<file path="src/rtl/note_length_timer_if.sv">
// Note request channel from the score reader: length code plus dotted flag, valid/ready handshake.
interface note_length_timer_if #(
  parameter int LEN_W = 3
);
  logic             note_valid;
  logic             note_ready;
  logic [LEN_W-1:0] length;
  logic             dotted;

  modport master (output note_valid, output length, output dotted, input note_ready);
  modport slave  (input note_valid, input length, input dotted, output note_ready);
endinterface

</file>
<file path="src/rtl/note_length_timer.sv">
// Times one note per accepted code against the tempo tick; note_on rises 1 cycle after accept.
// Accepts only in IDLE (note_ready = IDLE), so the next note can be taken in the note_done cycle.
module note_length_timer #(
  parameter int LEN_W     = 3,
  parameter int CNT_W     = 7,
  parameter int SUBDIV    = 4,
  parameter int GAP_TICKS = 1
) (
  input  logic               i_clk,
  input  logic               i_rst,
  input  logic               i_tick,
  note_length_timer_if.slave note_if,
  output logic               o_note_on,
  output logic               o_busy,
  output logic               o_note_done,
  output logic               o_len_err,
  output logic [CNT_W-1:0]   o_remaining
);

  typedef enum logic [1:0] {S_IDLE, S_PLAY, S_GAP} state_t;

  localparam logic [31:0]      SAT_MAX = 32'((64'd1 << CNT_W) - 64'd1);
  localparam logic [CNT_W-1:0] GAP_CNT = CNT_W'(GAP_TICKS);
  localparam logic [CNT_W-1:0] ONE     = CNT_W'(1);

  state_t           r_state, w_state_nx;
  logic [CNT_W-1:0] r_rem, w_rem_nx;
  logic             r_note_on, w_on_nx;
  logic             r_done, w_done_nx;
  logic             r_err, w_err_nx;
  logic             r_gap_en, w_gap_en_nx;

  logic [3:0]       w_units;
  logic [31:0]      w_t_full;
  logic [CNT_W-1:0] w_t;
  logic             w_gap_ok;

  always_comb begin
    w_units = 4'd0;
    case (note_if.length)
      LEN_W'(0): w_units = 4'd2;
      LEN_W'(1): w_units = 4'd1;
      LEN_W'(2): w_units = 4'd3;
      LEN_W'(3): w_units = 4'd4;
      LEN_W'(4): w_units = 4'd12;
      default:   w_units = 4'd0;
    endcase
  end

  // Full-width product first so long dotted notes saturate instead of wrapping.
  assign w_t_full = 32'(w_units) * 32'(SUBDIV)
                  + (note_if.dotted ? 32'(w_units) * 32'(SUBDIV / 2) : 32'd0);
  assign w_t      = (w_t_full > SAT_MAX) ? CNT_W'(SAT_MAX) : CNT_W'(w_t_full);
  assign w_gap_ok = (GAP_TICKS != 0) && (w_t > GAP_CNT);

  always_comb begin
    w_state_nx  = r_state;
    w_rem_nx    = r_rem;
    w_on_nx     = 1'b0;
    w_done_nx   = 1'b0;
    w_err_nx    = 1'b0;
    w_gap_en_nx = r_gap_en;
    unique case (r_state)
      S_IDLE: begin
        if (note_if.note_valid) begin
          if (w_units == 4'd0) begin
            w_err_nx = 1'b1;
          end else begin
            w_state_nx  = S_PLAY;
            w_on_nx     = 1'b1;
            w_gap_en_nx = w_gap_ok;
            w_rem_nx    = w_gap_ok ? (w_t - GAP_CNT) : w_t;
          end
        end
      end
      S_PLAY: begin
        w_on_nx = 1'b1;
        if (i_tick) begin
          if (r_rem == ONE) begin
            w_on_nx = 1'b0;
            if (r_gap_en) begin
              w_state_nx = S_GAP;
              w_rem_nx   = GAP_CNT;
            end else begin
              w_state_nx = S_IDLE;
              w_rem_nx   = '0;
              w_done_nx  = 1'b1;
            end
          end else begin
            w_rem_nx = r_rem - ONE;
          end
        end
      end
      S_GAP: begin
        if (i_tick) begin
          if (r_rem == ONE) begin
            w_state_nx = S_IDLE;
            w_rem_nx   = '0;
            w_done_nx  = 1'b1;
          end else begin
            w_rem_nx = r_rem - ONE;
          end
        end
      end
      default: begin
        w_state_nx = S_IDLE;
        w_rem_nx   = '0;
      end
    endcase
  end

  always_ff @(posedge i_clk or posedge i_rst) begin
    if (i_rst) begin
      r_state   <= S_IDLE;
      r_rem     <= '0;
      r_note_on <= 1'b0;
      r_done    <= 1'b0;
      r_err     <= 1'b0;
      r_gap_en  <= 1'b0;
    end else begin
      r_state   <= w_state_nx;
      r_rem     <= w_rem_nx;
      r_note_on <= w_on_nx;
      r_done    <= w_done_nx;
      r_err     <= w_err_nx;
      r_gap_en  <= w_gap_en_nx;
    end
  end

  assign note_if.note_ready = (r_state == S_IDLE);
  assign o_busy             = (r_state != S_IDLE);
  assign o_note_on          = r_note_on;
  assign o_note_done        = r_done;
  assign o_len_err          = r_err;
  assign o_remaining        = r_rem;

endmodule

</file>
<file path="src/flat_wrapper.sv">
// flat-port wrapper written by rule: the top's interface ports become plain ports
module note_length_timer_flat 
#(
  parameter int LEN_W     = 3,
  parameter int CNT_W     = 7,
  parameter int SUBDIV    = 4,
  parameter int GAP_TICKS = 1
)
  (i_clk, i_rst, i_tick, o_note_on, o_busy, o_note_done, o_len_err, o_remaining, note_if_note_valid, note_if_length, note_if_dotted, note_if_note_ready);
  note_length_timer_if #(.LEN_W(LEN_W)) note_if_i ();
  input  logic i_clk;
  input  logic i_rst;
  input  logic i_tick;
  output logic o_note_on;
  output logic o_busy;
  output logic o_note_done;
  output logic o_len_err;
  output logic [CNT_W-1:0] o_remaining;
  input wire logic [$bits(note_if_i.note_valid)-1:0] note_if_note_valid;
  input wire logic [$bits(note_if_i.length)-1:0] note_if_length;
  input wire logic [$bits(note_if_i.dotted)-1:0] note_if_dotted;
  output wire logic [$bits(note_if_i.note_ready)-1:0] note_if_note_ready;
  assign note_if_i.note_valid = note_if_note_valid;
  assign note_if_i.length = note_if_length;
  assign note_if_i.dotted = note_if_dotted;
  assign note_if_note_ready = note_if_i.note_ready;
  note_length_timer #(.LEN_W(LEN_W), .CNT_W(CNT_W), .SUBDIV(SUBDIV), .GAP_TICKS(GAP_TICKS)) u_core (.i_clk(i_clk), .i_rst(i_rst), .i_tick(i_tick), .note_if(note_if_i), .o_note_on(o_note_on), .o_busy(o_busy), .o_note_done(o_note_done), .o_len_err(o_len_err), .o_remaining(o_remaining));
endmodule
</file>
<file path="config.mk">
export PLATFORM = ihp-sg13g2
export DESIGN_NAME = note_length_timer_flat
export DESIGN_NICKNAME = d
export VERILOG_FILES = /design/src/rtl/note_length_timer_if.sv /design/src/rtl/note_length_timer.sv /design/src/flat_wrapper.sv
export SDC_FILE = /design/constraint.sdc
export NUM_CORES = 1
export LEC_CHECK = 0
export ABC_AREA = 1
export ABC_CLOCK_PERIOD_IN_PS = 1400
export BUFFER_PORTS_ARGS = -buffer_cell sg13g2_buf_2
export CORE_AREA = 22 22 85 88
export DETAILED_ROUTE_END_ITERATION = 8
export DIE_AREA = 0 0 107 110
export HOLD_SLACK_MARGIN = 0.15
export RECOVER_POWER = 100
export SLEW_MARGIN = 20
export SYNTH_ARGS = -nofsm -noshare
export SYNTH_HDL_FRONTEND = slang
export SYNTH_SLANG_ARGS = --single-unit
</file>
<file path="constraint.sdc">
create_clock -name i_clk -period 1.4 [get_ports i_clk]
set_input_delay 0.21 -clock i_clk [delete_from_list [all_inputs] [get_ports i_clk]]
set_output_delay 0.21 -clock i_clk [all_outputs]
set_load 0.005 [all_outputs]
</file>
==> results.md, run 1 <==
Worst setup path:
- The setup path with the least slack is of type flip-flop to flip-flop.
- The startpoint of the lowest-slack register-to-register path is u_core.r_state[0]$_DFFE_PP0P_.
- The endpoint of the most critical register-to-register path is u_core.o_remaining[1]$_DFFE_PP0P_.
- The capturing element type of the critical path is a flip-flop.
- The number of cells on the worst reg-to-reg path is 6.
- The largest fanout on the critical path is 7.
- The kind of start point of the critical path is a flip-flop.
- The arrival time at the worst endpoint is 1180 ps.
- For the worst setup path, the data required time is 1450 ps.
- The slack of the worst reg-to-reg path is 270 ps.

Routing:
- The number of violations reported at the end of detailed-routing iteration 0 is 47.
- The detail-routed net length per standard cell is 20.18 um.
- For this run, design rule violations remaining after detail routing come to 0.
- The detailed-routing iteration count for the pre-antenna-repair pass is 4.
- The routed via count is 838.
- The routed via count divided by cell count is 5.740.
- The routed wire length is 2946 um.
- Once detail routing completed, the nets flagged for antenna violations numbered 0.

Power:
- The switching share of power is 35.28%.
- The leakage power summed over all cells is 0.1484 uW.
- The register share of total power is 51.3%.
- The share of power burned in the clock network is 8.0%.
- The analysis attributes to net switching a power of 510.3 uW.
- The cell area power density is 848.8 mW/mm2.
- Internal power comes to 935.8 uW.
- The part of the total power dissipated in combinational logic is 40.8%.
- The maximum vdd ir drop is 3.979 mV.

Global routing:
- The total overflow reported by the global router is 0.
- The first-pass GRT wire length is 4910 um.
- The number of global-route vias before repair is 811.
- The global-route total usage across every layer is 3.702%.
- Entering global routing, the biggest net connects 9 pins.
- The number of antenna violations at the first check in global routing is 0.

Synth:
- The instance count of the mapped netlist is 121.
- By area the synthesized netlist is led by sg13g2_dfrbpq_1 42%, sg13g2_nand2_1 22%, sg13g2_nand3_1 8.9%, sg13g2_inv_1 4.3%, sg13g2_nor2_1 3.3%.
- The most numerous cell in the Yosys netlist is sg13g2_nand2_1.
- The area share of the leading cell type in the synthesized netlist is 41.79%.
- Sequential elements use 41.79% of the synthesized area.
- The cell area after synthesis is 0.001524 mm2.
- The flip-flop and latch count after synthesis is 13.
- The largest area contributor in the synthesized netlist is sg13g2_dfrbpq_1.
- The main flop type after synthesis is sg13g2_dfrbpq_1.
- The count of cell types in the netlist is 21.
- The commonest cells after synthesis are 46 x sg13g2_nand2_1, 15 x sg13g2_nand3_1, 13 x sg13g2_dfrbpq_1.
- The number of warnings reported in the yosys synthesis log is 1.
- Synthesis produced a netlist with a net count of 129.
- The average footprint of a synthesized cell is 12.60 um2.

Clocking:
- Clock tree synthesis inserted a total of 3 buffers.
- The clock sink count is 13.
- The number of gates resized after CTS is 0.
- The clock passes through at most 2 buffers.
- The clock tree from TritonCTS is built.
- The clock tree root driver cell is sg13g2_buf_2.
- CTS built an H-tree with a depth of 1.
- The number of buffers added to fix hold violations after cts is 0.
- The later pin in the worst-skew pair is clocked with a latency of 170 ps.
- The clock edge transition at the registers on the reported setup and hold paths is 70 ps.
- The post-CTS repair timing setup buffer count is 0.

STA:
- Setup violations remaining at the end of the flow were counted as 0.
- Headroom to the max-slew limit came out at 90.95%.
- Across all hold checks on the routed design, the worst slack comes to 203.9 ps.
- Adding up every negative setup slack in the final design gives 0 ps.
- Setup repair after global routing left no endpoint under its margin.
- The post-layout minimum cycle time is 1132 ps.
- The final worst-path cycle share is 80.83%.
- For the pin with the worst max-slew slack, the measured transition is 226.9 ps.
- Across the routed clock network, the largest skew measured is 5.537 ps.
- The count of endpoints failing hold in the final timing report is 0.
- The top achievable clock speed is 883.7 MHz.
- The number of max-fanout violations in the final report came to 0.
- The count of pins over their slew limit was 0.

Floorplan:
- The initial utilization of the core area, before any placement, comes to 37.72%.
- Pin placement for this block handled 20 I/O pins.
- The die outline area is 0.01177 mm2.
- The x dimension of the die is 107 um.
- In this run the vertical extent of the chip is 110 um.
- Row generation in the floorplan step produced 17 rows.
- The total number of tap cells is 0.
- The total area inside the core boundary comes to 0.004041 mm2.

Cells and area:
- The area added between synthesis and finish is 11.79%.
- After the last flow step, the layout net total stands at 155.
- The flip-flop and latch area is 636.9 um2.
- Of the cells placed in the final design, the portion with a size suffix greater than 1 is 8.219%.
- The area of combinational cells with multiple inputs is 791.1 um2.
- The number of diodes is 0.
- After filler insertion, the fill cell instance count of the layout stands at 276.

Hold path:
- The worst hold path begins at note_if_note_valid.
- The worst hold path terminates at u_core.o_len_err$_DFF_PP0_.
- The hold-critical path depth is 2.
- In this run the worst hold path is classified as primary input to flip-flop.

Job:
- The max-cap violation count is 0.

Placed design:
- The number of I/O port buffers is 19.
- The placed wire-length estimate is 2442 um.
- Routability-driven placement finished with a final weighted congestion of 0.4708.

Run status:
- The run finished with clean final reports.
-- cell usage in the layout (no fill, tap or decap), types with 3 or more instances in the layout --
master / instances
sg13g2_nand2_1: 47
sg13g2_nand3_1: 15
sg13g2_buf_1: 15
sg13g2_inv_1: 14
sg13g2_dfrbpq_1: 13
sg13g2_buf_2: 10
sg13g2_nor2_1: 9
sg13g2_nand2b_1: 5
sg13g2_o21ai_1: 4
sg13g2_a21oi_1: 3
-- layout make-up --
class,instances,area share [%]
Multi-Input combinational cell,94,46.43
Clock buffer,3,1.597
Clock inverter,1,0.3195
Inverter,13,4.153
Sequential cell,13,37.38
Timing Repair Buffer,22,10.12
-- per-layer routing --
metal	GRT usage, %	wire length [um]	up-vias
Metal1	-	-	442
Metal2	9.804	1727	388
Metal3	5.446	1198	8
Metal4	0.04085	21	0
Metal5	0	0	-
-- worst max-delay path, stage by stage, from the launching register on --
cell             delay [ps]
sg13g2_dfrbpq_1         230
sg13g2_xor2_1           230
sg13g2_nand2b_1         160
sg13g2_nand2_1          140
sg13g2_inv_1            140
sg13g2_nand2_1           60
sg13g2_nand2_1           60
-- per-stage QoR --
step	utilization, %	power [uW]	setup slack, ps	instance area, um2	cells
2_1_floorplan	-	1161	610.0	1524	121
3_3_place_gp	42.30	1376	386.3	1709	142
3_5_place_dp	42.30	1384	385.8	1709	142
4_1_cts	43.11	1499	343.4	1742	146
5_1_grt	42.16	1564	139.6	1704	146
6_report	42.16	1446	268.4	1704	146
-- state kept, by name, indices dropped and copies added, names as in the netlist --
signal              cells
u_core.r_gap_en         1
u_core.o_note_done      1
u_core.o_remaining      7
u_core.o_note_on        1
u_core.o_len_err        1
u_core.r_state          2
-- power groups by stage --
stage / Sequential (uW) / Clock, uW / Combinational [uW]
global placement: 757 / 0 / 620
detailed placement: 758 / 0 / 626
global route: 754 / 133 / 676
floorplan: 736 / 0 / 424
CTS: 748 / 121 / 630
finish: 741 / 115 / 590
-- cell families (layout without fill, tap and decap cells) --
logic type | count (synthesis) | in the layout | synth area share (%)
simple gates | 83 | 83 | 44.40
buf+inv | 14 | 39 | 5.595
compound gates | 7 | 7 | 4.167
mux | 1 | 1 | 1.190
flops | 13 | 13 | 41.79
xor+xnor | 3 | 3 | 2.857
-- how the worst max path moves through the flow --
stage,slack [ps],cells after the start,from,to
3_3_place_gp,390,6,u_core.r_state[0]$_DFFE_PP0P_,u_core.o_remaining[5]$_DFFE_PP0P_
3_5_place_dp,390,6,u_core.r_state[0]$_DFFE_PP0P_,u_core.o_remaining[5]$_DFFE_PP0P_
4_1_cts,340,6,u_core.r_state[0]$_DFFE_PP0P_,u_core.o_remaining[5]$_DFFE_PP0P_
5_1_grt,140,6,u_core.r_state[0]$_DFFE_PP0P_,u_core.o_remaining[1]$_DFFE_PP0P_
2_1_floorplan,610,6,u_core.r_state[0]$_DFFE_PP0P_,u_core.o_remaining[5]$_DFFE_PP0P_
6_report,270,6,u_core.r_state[0]$_DFFE_PP0P_,u_core.o_remaining[1]$_DFFE_PP0P_
Power figures use the tool's default switching activity.
==> inputs of run 2 (changes only) <==
--- a/config.mk
+++ b/config.mk
@@ -5,8 +5,8 @@
 export SDC_FILE = /design/constraint.sdc
 export NUM_CORES = 1
 export LEC_CHECK = 0
-export ABC_AREA = 1
-export ABC_CLOCK_PERIOD_IN_PS = 1400
+export ABC_AREA = 0
+export ABC_CLOCK_PERIOD_IN_PS = 1000
 export BUFFER_PORTS_ARGS = -buffer_cell sg13g2_buf_2
 export CORE_AREA = 22 22 85 88
 export DETAILED_ROUTE_END_ITERATION = 8
==> constraint.sdc (replaced) <==
create_clock -name i_clk -period 1 [get_ports i_clk]
set_input_delay 0.15 -clock i_clk [delete_from_list [all_inputs] [get_ports i_clk]]
set_output_delay 0.15 -clock i_clk [all_outputs]
set_load 0.005 [all_outputs]
==> run 2 against run 1 <==
- register-to-register slack got worse by 230 ps
- area after synthesis is 9.3% lower
- clock power increased by 45%
- final cell count decreased by 4.1%
==> results.md, run 2 <==
Power:
- The cell area power density is 1256 mW/mm2.
- The total power draw is 2222 uW.
- The leakage power summed over all cells is 0.1476 uW.
- IR analysis of the VDD net gives a maximum drop of 6.126 mV.

Floorplan:
- For this design the top-level I/O count stands at 20.
- The y dimension of the die is 110 um.
- The number of core rows is 17.
- The die outline area is 0.01177 mm2.
- For this floorplan the total number of well-tap instances is 0.
- The total area inside the core boundary comes to 0.004041 mm2.
- The x dimension of the die is 107 um.
- The effective utilization at floorplan is 34.22%.

STA:
- Once routing completed, OpenROAD measured the worst setup slack at 38.48 ps.
- Hold is met by 157.3 ps.
- Setup repair after global routing could not meet its margin everywhere.
- The number of max-fanout violations in the final report is 0.
- The count of pins over their slew limit is 0.
- The setup TNS is 0 ps.
- The post-route clock skew is 1.465 ps.
- The final critical path takes up 96.15% of the cycle.
- The top achievable clock speed is 1040 MHz.
- Measured against its own limit, the worst slew margin works out to 91.49%.
- The count of endpoints failing hold in the final timing report is 0.
- The post-layout minimum cycle time is 961.5 ps.
- For the pin with the worst max-slew slack, the measured transition is 213.4 ps.
- The final setup violation count is 0.

Clocking:
- The clock edge transition at the registers on the reported setup and hold paths is 70 ps.
- The maximum clock path buffer count is 2.
- The insertion delay of the later-clocked pin in the worst-skew pair is 180 ps.
- Clock tree synthesis found a total of 13 sinks.
- In this run the number of H-tree levels came out at 1.
- Clock tree synthesis selected as its root buffer the cell sg13g2_buf_2.
- The number of buffers created by CTS is 3.
- TritonCTS built the clock tree.

Placed design:
- The count of buffers added on input and output ports is 19.
- The worst setup slack before clock tree synthesis is 10.60 ps.
- The number of placed instances, taps included is 132.
- The routability-driven placement congestion ratio is 0.4825.
- The placed wire-length estimate is 2392 um.

Synth:
- The most numerous cell in the Yosys netlist is sg13g2_o21ai_1.
- By area the synthesized netlist is led by sg13g2_dfrbpq_1 46%, sg13g2_o21ai_1 12%, sg13g2_nor2_1 6.3%, sg13g2_a21oi_1 5.9%, sg13g2_inv_1 2.8%.
- The largest area contributor in the synthesized netlist is sg13g2_dfrbpq_1.
- Ranked by instance count, the synthesized netlist is headed by 18 x sg13g2_o21ai_1, 13 x sg13g2_dfrbpq_1, 12 x sg13g2_nor2_1.
- Summing the sequential cell areas from Yosys gives 46.07% of the chip area.
- The average footprint of a synthesized cell is 14.87 um2.
- After synthesis, the netlist uses 25 different library cells.
- The number of nets in the synthesized netlist is 101.
- The instance count of the mapped netlist is 93.
- The flip-flop and latch count after synthesis is 13.
- The cell area after synthesis is 0.001383 mm2.
- The number of warnings reported in the yosys synthesis log is 1.
- The main flop type after synthesis is sg13g2_dfrbpq_1.
- Of the post-synthesis cell area, the dominant cell type holds 46.07%.

Job:
- The max-cap violation count is 0.

Cells and area:
- The post-route netlist has 19.29% of its cells at a drive strength greater than 1.
- The number of antenna diodes in the final layout is 0.
- The number of nets at the end of the flow is 149.
- The final cell count without fillers is 140.
- In the layout the commonest cells are 31 x sg13g2_buf_1, 18 x sg13g2_o21ai_1, 16 x sg13g2_buf_2, 12 x sg13g2_nor2_1, 11 x sg13g2_dfrbpq_1.
- From synthesis to final layout, the design area changed by 27.95%.
- The flip-flop count of the largest register, all copies and words added is 7.
- The most common cell after layout, fill and taps aside is sg13g2_buf_1.

Global routing:
- The total overflow reported by the global router is 0.
- The first-pass GRT wire length is 4471 um.
- Entering global routing, the biggest net connects 9 pins.
- The number of global-route vias before repair is 793.
- For this run, the total global-route usage over all layers was measured as 3.477%.
- The number of antenna violations at the first check in global routing is 0.

Routing:
- After detailed routing, the average wire length per cell comes to 20.11 um.
- The number of violations reported at the end of detailed-routing iteration 0 is 57.
- The number of routed nets with antenna violations is 0.
- The first TritonRoute pass finished after 4 iterations.
- The routed design has 2815 um of wire.
- For this block, the via count after detailed routing is 764.
- After detailed routing, the Metal4 layer carries 13 um of wire.
- The sum of routed wire segments on Metal2 is 1549 um.
- After detailed routing, the number of remaining DRC violations is 0.
- Using the TritonRoute via totals, the vias-per-cell ratio works out to 5.457.
- The amount of wire on Metal3 after detailed routing is 1252 um.

Worst setup path:
- The critical path startpoint is u_core.r_state[0]$_DFFE_PP0P_.
- STA puts the critical path data arrival time at 1010 ps.
- The largest fanout on the critical path is 6.
- The worst setup path is captured at a flip-flop.
- The critical path is of the flip-flop to flip-flop type.
- For this design, the slowest cell found on the critical path is sg13g2_dfrbpq_2.
- The required time of the critical path is 1050 ps.
- In this run the critical register-to-register path is launched from u_core.r_state[0]$_DFFE_PP0P_.
- The signal on the critical path passes through or2_1 -> a21o_2 -> o21ai_1 -> buf_2 -> o21ai_1 -> o21ai_1.
- The most numerous cell on the critical path is sg13g2_o21ai_1.
- The worst setup path is launched from a flip-flop.
- For this run, the slowest stage of the critical path takes 220 ps.

Hold path:
- The launch point of the worst hold path is note_if_note_valid.
- The class of the worst hold path is primary input to flip-flop.

Run status:
- The flow ran to the end, and the final reports show no timing, DRC or antenna violations.
[run 2: timing repair]
action,CTS,global route
setup buffers,0,4
hold buffers,0,0
resized for setup,0,4
setup endpoints to repair,0,9
[run 2: cell type report]
cell class	count	area, um2
sequential	13	640.5
multi-input combinational	71	691.3
inverter	7	38.10
fill	264	2272
timing repair buffer	45	366.5
clock buffer	3	27.22
clock inverter	1	5.443
[run 2: per-layer routing]
layer / part of all wire (%) / GRT usage [%] / vias to the layer above
Metal4: 0.46 / 0 / 0
Metal3: 44 / 5.541 / 4
Metal5: 0 / 0 / -
Metal2: 55 / 8.701 / 332
Metal1: - / - / 428
[run 2: through the flow]
stage,util [%],cell area (um2)
finish,43.78,1769
global placement,42.34,1711
floorplan,-,1386
CTS,43.15,1744
detailed placement,42.34,1711
global route,43.78,1769
[run 2: cell families after synthesis]
group                  synth area share (%)
and+or+nand+nor                       22.57
muxes                                 1.312
buffers and inverters                 4.987
AOI/OAI and AO/OA                     25.06
DFF                                   46.07
[run 2: final timing paths]
| kind | to | slack [ps] | cells past startpoint |
|---|---|---|---|
| setup reg to reg | u_core.o_remaining[2]$_DFFE_PP0P_ | 40 | 6 |
| hold reg to reg | u_core.r_gap_en$_DFFE_PP0P_ | 310 | 2 |
| setup / recovery | u_core.o_remaining[2]$_DFFE_PP0P_ | 40 | 6 |
| min in group asynchronous | u_core.r_state[1]$_DFFE_PP0P_ | 280 | 2 |
| hold / removal | u_core.o_len_err$_DFF_PP0_ | 160 | 2 |
| max in group asynchronous | u_core.o_remaining[1]$_DFFE_PP0P_ | 440 | 3 |
[run 2: report_power, final]
part / internal, uW / switching, uW / total, uW
logic: 494 / 554 / 1050
clock network: 63.3 / 104 / 167
registers: 946 / 59.8 / 1010
total: 1500 / 718 / 2220
[run 2: critical path: cells and delay by family, from the launching register on]
kind / cells / cell delay [ps]
AO/OA/AOI/OAI: 4 / 330
buffers and inverters: 1 / 150
flip-flops: 1 / 220
AND/OR/NAND/NOR: 1 / 140
==> inputs of run 3 (changes only) <==
--- a/config.mk
+++ b/config.mk
@@ -13,6 +13,7 @@
 export DIE_AREA = 0 0 107 110
 export HOLD_SLACK_MARGIN = 0.15
 export RECOVER_POWER = 100
+export REMOVE_ABC_BUFFERS = 1
 export SLEW_MARGIN = 20
 export SYNTH_ARGS = -nofsm -noshare
 export SYNTH_HDL_FRONTEND = slang
==> run 3 against run 2 <==
- critical path depth stayed put
- global-route usage is 0.17 points lower
- worst hold slack better by 4.9 ps
- register-to-register slack hardly changed
- flip-flop and latch count stayed put
- clock skew is 2.2 ps higher
- utilization is 1.0 points lower
- final area is 2.4% lower
- via count is 0.26% lower
- final cell count is 1.4% lower
- combinational power is 9% lower
- largest cell class unchanged
- non-clock buffer count is 2 lower
==> results.md, run 3 (synthesis gave the netlist of run 2 again) <==
Worst setup path:
- The class of the most critical setup path is flip-flop to flip-flop.
- The capturing element type of the critical path is a flip-flop.
- The worst register-to-register path has a depth of 6.
- At the worst endpoint, the arrival time is 1010 ps.
- The critical path startpoint is u_core.r_state[0]$_DFFE_PP0P_.
- Following the worst setup path forward leads to its endpoint at u_core.o_remaining[5]$_DFFE_PP0P_.
- The startpoint of the lowest-slack register-to-register path is u_core.r_state[0]$_DFFE_PP0P_.
- The endpoint of the most critical register-to-register path is u_core.o_remaining[5]$_DFFE_PP0P_.
- The largest fanout on the critical path is 8.
- The kind of start point of the critical path is a flip-flop.
- The setup check on the worst reg-to-reg path leaves a slack of 40 ps.
- Data on the critical path is required at its endpoint by 1050 ps.

Routing:
- The wire length on Metal4 is 28 um.
- The detailed router finished its first iteration with 24 violations.
- Summing over every cut layer, the via total after detailed routing is 762.
- After detailed routing, the number of vias per cell comes to 5.522.
- Wire segments on Metal3 add up to 1179 um in the final route.
- The routed wire length is 2777 um.
- The detail-routed net length per standard cell is 20.12 um.
- The count of nets left with antenna violations once routing finished came out at 0.
- In the routed design, unresolved DRC markers number 0.
- The detailed-routing iteration count for the pre-antenna-repair pass is 4.
- In the final routing, the length of wire on Metal2 measures 1569 um.

Global routing:
- The total overflow reported by the global router is 0.
- The first-pass GRT wire length is 4356 um.
- The maximum number of pins on one net before global-route repair is 9.
- The number of antenna violations at the first check in global routing came to 0.
- In the global route stage, overall resource usage came out at 3.307%.
- The number of global-route vias before repair was 766.

Clocking:
- For this design, the sink count on the clock tree is 13.
- In this run the clock root is driven by a sg13g2_buf_2.
- CTS built an H-tree with a depth of 1.
- TritonCTS built the clock tree.
- The insertion delay of the later-clocked pin in the worst-skew pair is 170 ps.
- The maximum clock path buffer count is 2.
- The clock edge transition at the registers on the reported setup and hold paths is 70 ps.
- In this run, CTS created clock tree buffers numbering 3.

Placed design:
- The count of buffers added on input and output ports is 19.
- In this run the cell area measured after placement is 0.001673 mm2.
- The number of placed instances, taps included is 130.
- The wire-length estimate of the detail-placed layout is 2357 um.
- Routability-driven placement finished with a final weighted congestion of 0.4827.

STA:
- Setup repair after global routing could not meet its margin everywhere.
- Subtracting the final worst setup slack from the clock period gives 959.0 ps.
- The number of max-fanout violations in the final report is 0.
- For the final database, setup skew stands at 3.670 ps.
- The smallest hold slack is 162.3 ps.
- The count of pins over their slew limit is 0.
- For the pin with the worst max-slew slack, the measured transition is 216.9 ps.
- After layout, the worst path uses 95.90% of the clock period.
- The top achievable clock speed is 1043 MHz.
- The remaining max-slew budget at the tightest pin is 91.35%.
- The count of endpoints failing hold in the final timing report is 0.
- The final setup violation count is 0.

Floorplan:
- The core region is 0.004041 mm2.
- The x dimension of the die is 107 um.
- The total number of tap cells is 0.
- After floorplanning, the core was divided into 17 placement rows.
- The die outline area is 0.01177 mm2.
- The effective utilization at floorplan is 34.22%.
- Measured along the y axis, the die boundary spans 110 um.
- 20 I/O pins were placed.

Cells and area:
- The total of fill cells in the finished design is 276.
- The proportion of layout cells with a drive suffix above 1 is 15.22%.
- The register with the most flip-flops in the layout has 7 of them.
- In the layout the commonest cells are 34 x sg13g2_buf_1, 18 x sg13g2_o21ai_1, 12 x sg13g2_nor2_1, 12 x sg13g2_buf_2, 11 x sg13g2_dfrbpq_1.
- The number of nets at the end of the flow is 147.
- The post-layout instance area is 0.001727 mm2.
- In the final layout, the multi-input gates occupy 687.7 um2.
- The flip-flop and latch area is 640.5 um2.
- The area growth from synthesis to layout is 24.93%.
- Leaving out fill and tap cells, the most frequent cell in the layout is sg13g2_buf_1.
- The final cell count without fillers is 138.
- 0 antenna diodes ended up in the layout.

Hold path:
- The launch point of the worst hold path is note_if_note_valid.
- The class of the worst hold path is primary input to flip-flop.
- The worst hold path was traced through 2 stages.

Job:
- The max-cap violation count is 0.

Power:
- The cell area power density is 1226 mW/mm2.
- The leakage power summed over all cells is 0.1464 uW.
- The maximum vdd ir drop is 4.396 mV.

Run status:
- The run finished with clean final reports.
==> run 3: cell types whose count changed in the layout (fill, tap and decap cells not counted), sizes merged <==
cell and change:
buf -2
==> run 3: worst min-delay path by stage <==
| stage | endpoint | slack [ps] |
|---|---|---|
| detailed placement | u_core.r_gap_en$_DFFE_PP0P_ | 290 |
| floorplan | u_core.o_len_err$_DFF_PP0_ | 240 |
| CTS | u_core.o_len_err$_DFF_PP0_ | 160 |
| finish | u_core.o_len_err$_DFF_PP0_ | 160 |
| global placement | u_core.r_gap_en$_DFFE_PP0P_ | 280 |
| global route | u_core.o_len_err$_DFF_PP0_ | 160 |
==> run 3: timing repair <==
item                       in CTS  in global routing
gates cloned                    0                  0
pin swaps                       0                  5
setup endpoints to repair       2                 10
hold buffers                    0                  0
setup buffers                   0                  4
resized for setup               2                  3
==> run 3: cell type report <==
type	instances	share of cell area (%)
inverters	7	2.206
repair buffers	43	19.01
multi-input cells	71	39.81
flip-flops and latches	13	37.08
clock inverters	1	0.3151
clock buffers	3	1.576
==> run 3: routing by layer <==
metal   share of wire [%]  vias up  GRT usage, %
Metal1                  -      426             -
Metal4                1.0        0             0
Metal2                 56      332         8.497
Metal5                  0        -             0
Metal3                 42        4         5.096
==> run 3: report_power, final <==
group | switching [uW] | total, uW | internal [uW]
combinational | 525 | 951 | 426
clock | 96.0 | 159 | 63.1
sequential | 61.2 | 1010 | 947
==> run 3: critical path, stage by stage (launching register included) <==
cell,delay (ps)
sg13g2_dfrbpq_2,210
sg13g2_or2_1,140
sg13g2_a21o_2,150
sg13g2_o21ai_1,60
sg13g2_buf_2,150
sg13g2_o21ai_1,80
sg13g2_o21ai_1,40
==> run 3: stage by stage <==
step | TNS (ps) | utilization [%] | total power, uW | worst slack (ps)
6_report | 0 | 42.75 | 2118 | 41.01
5_1_grt | -23.06 | 42.75 | 2279 | -13.80
4_1_cts | 0 | 42.30 | 2116 | 4.382
3_5_place_dp | -12.12 | 41.40 | 1957 | -8.961
3_3_place_gp | 0 | 41.40 | 1947 | 44.01
2_1_floorplan | -976.4 | - | 1546 | -152.3
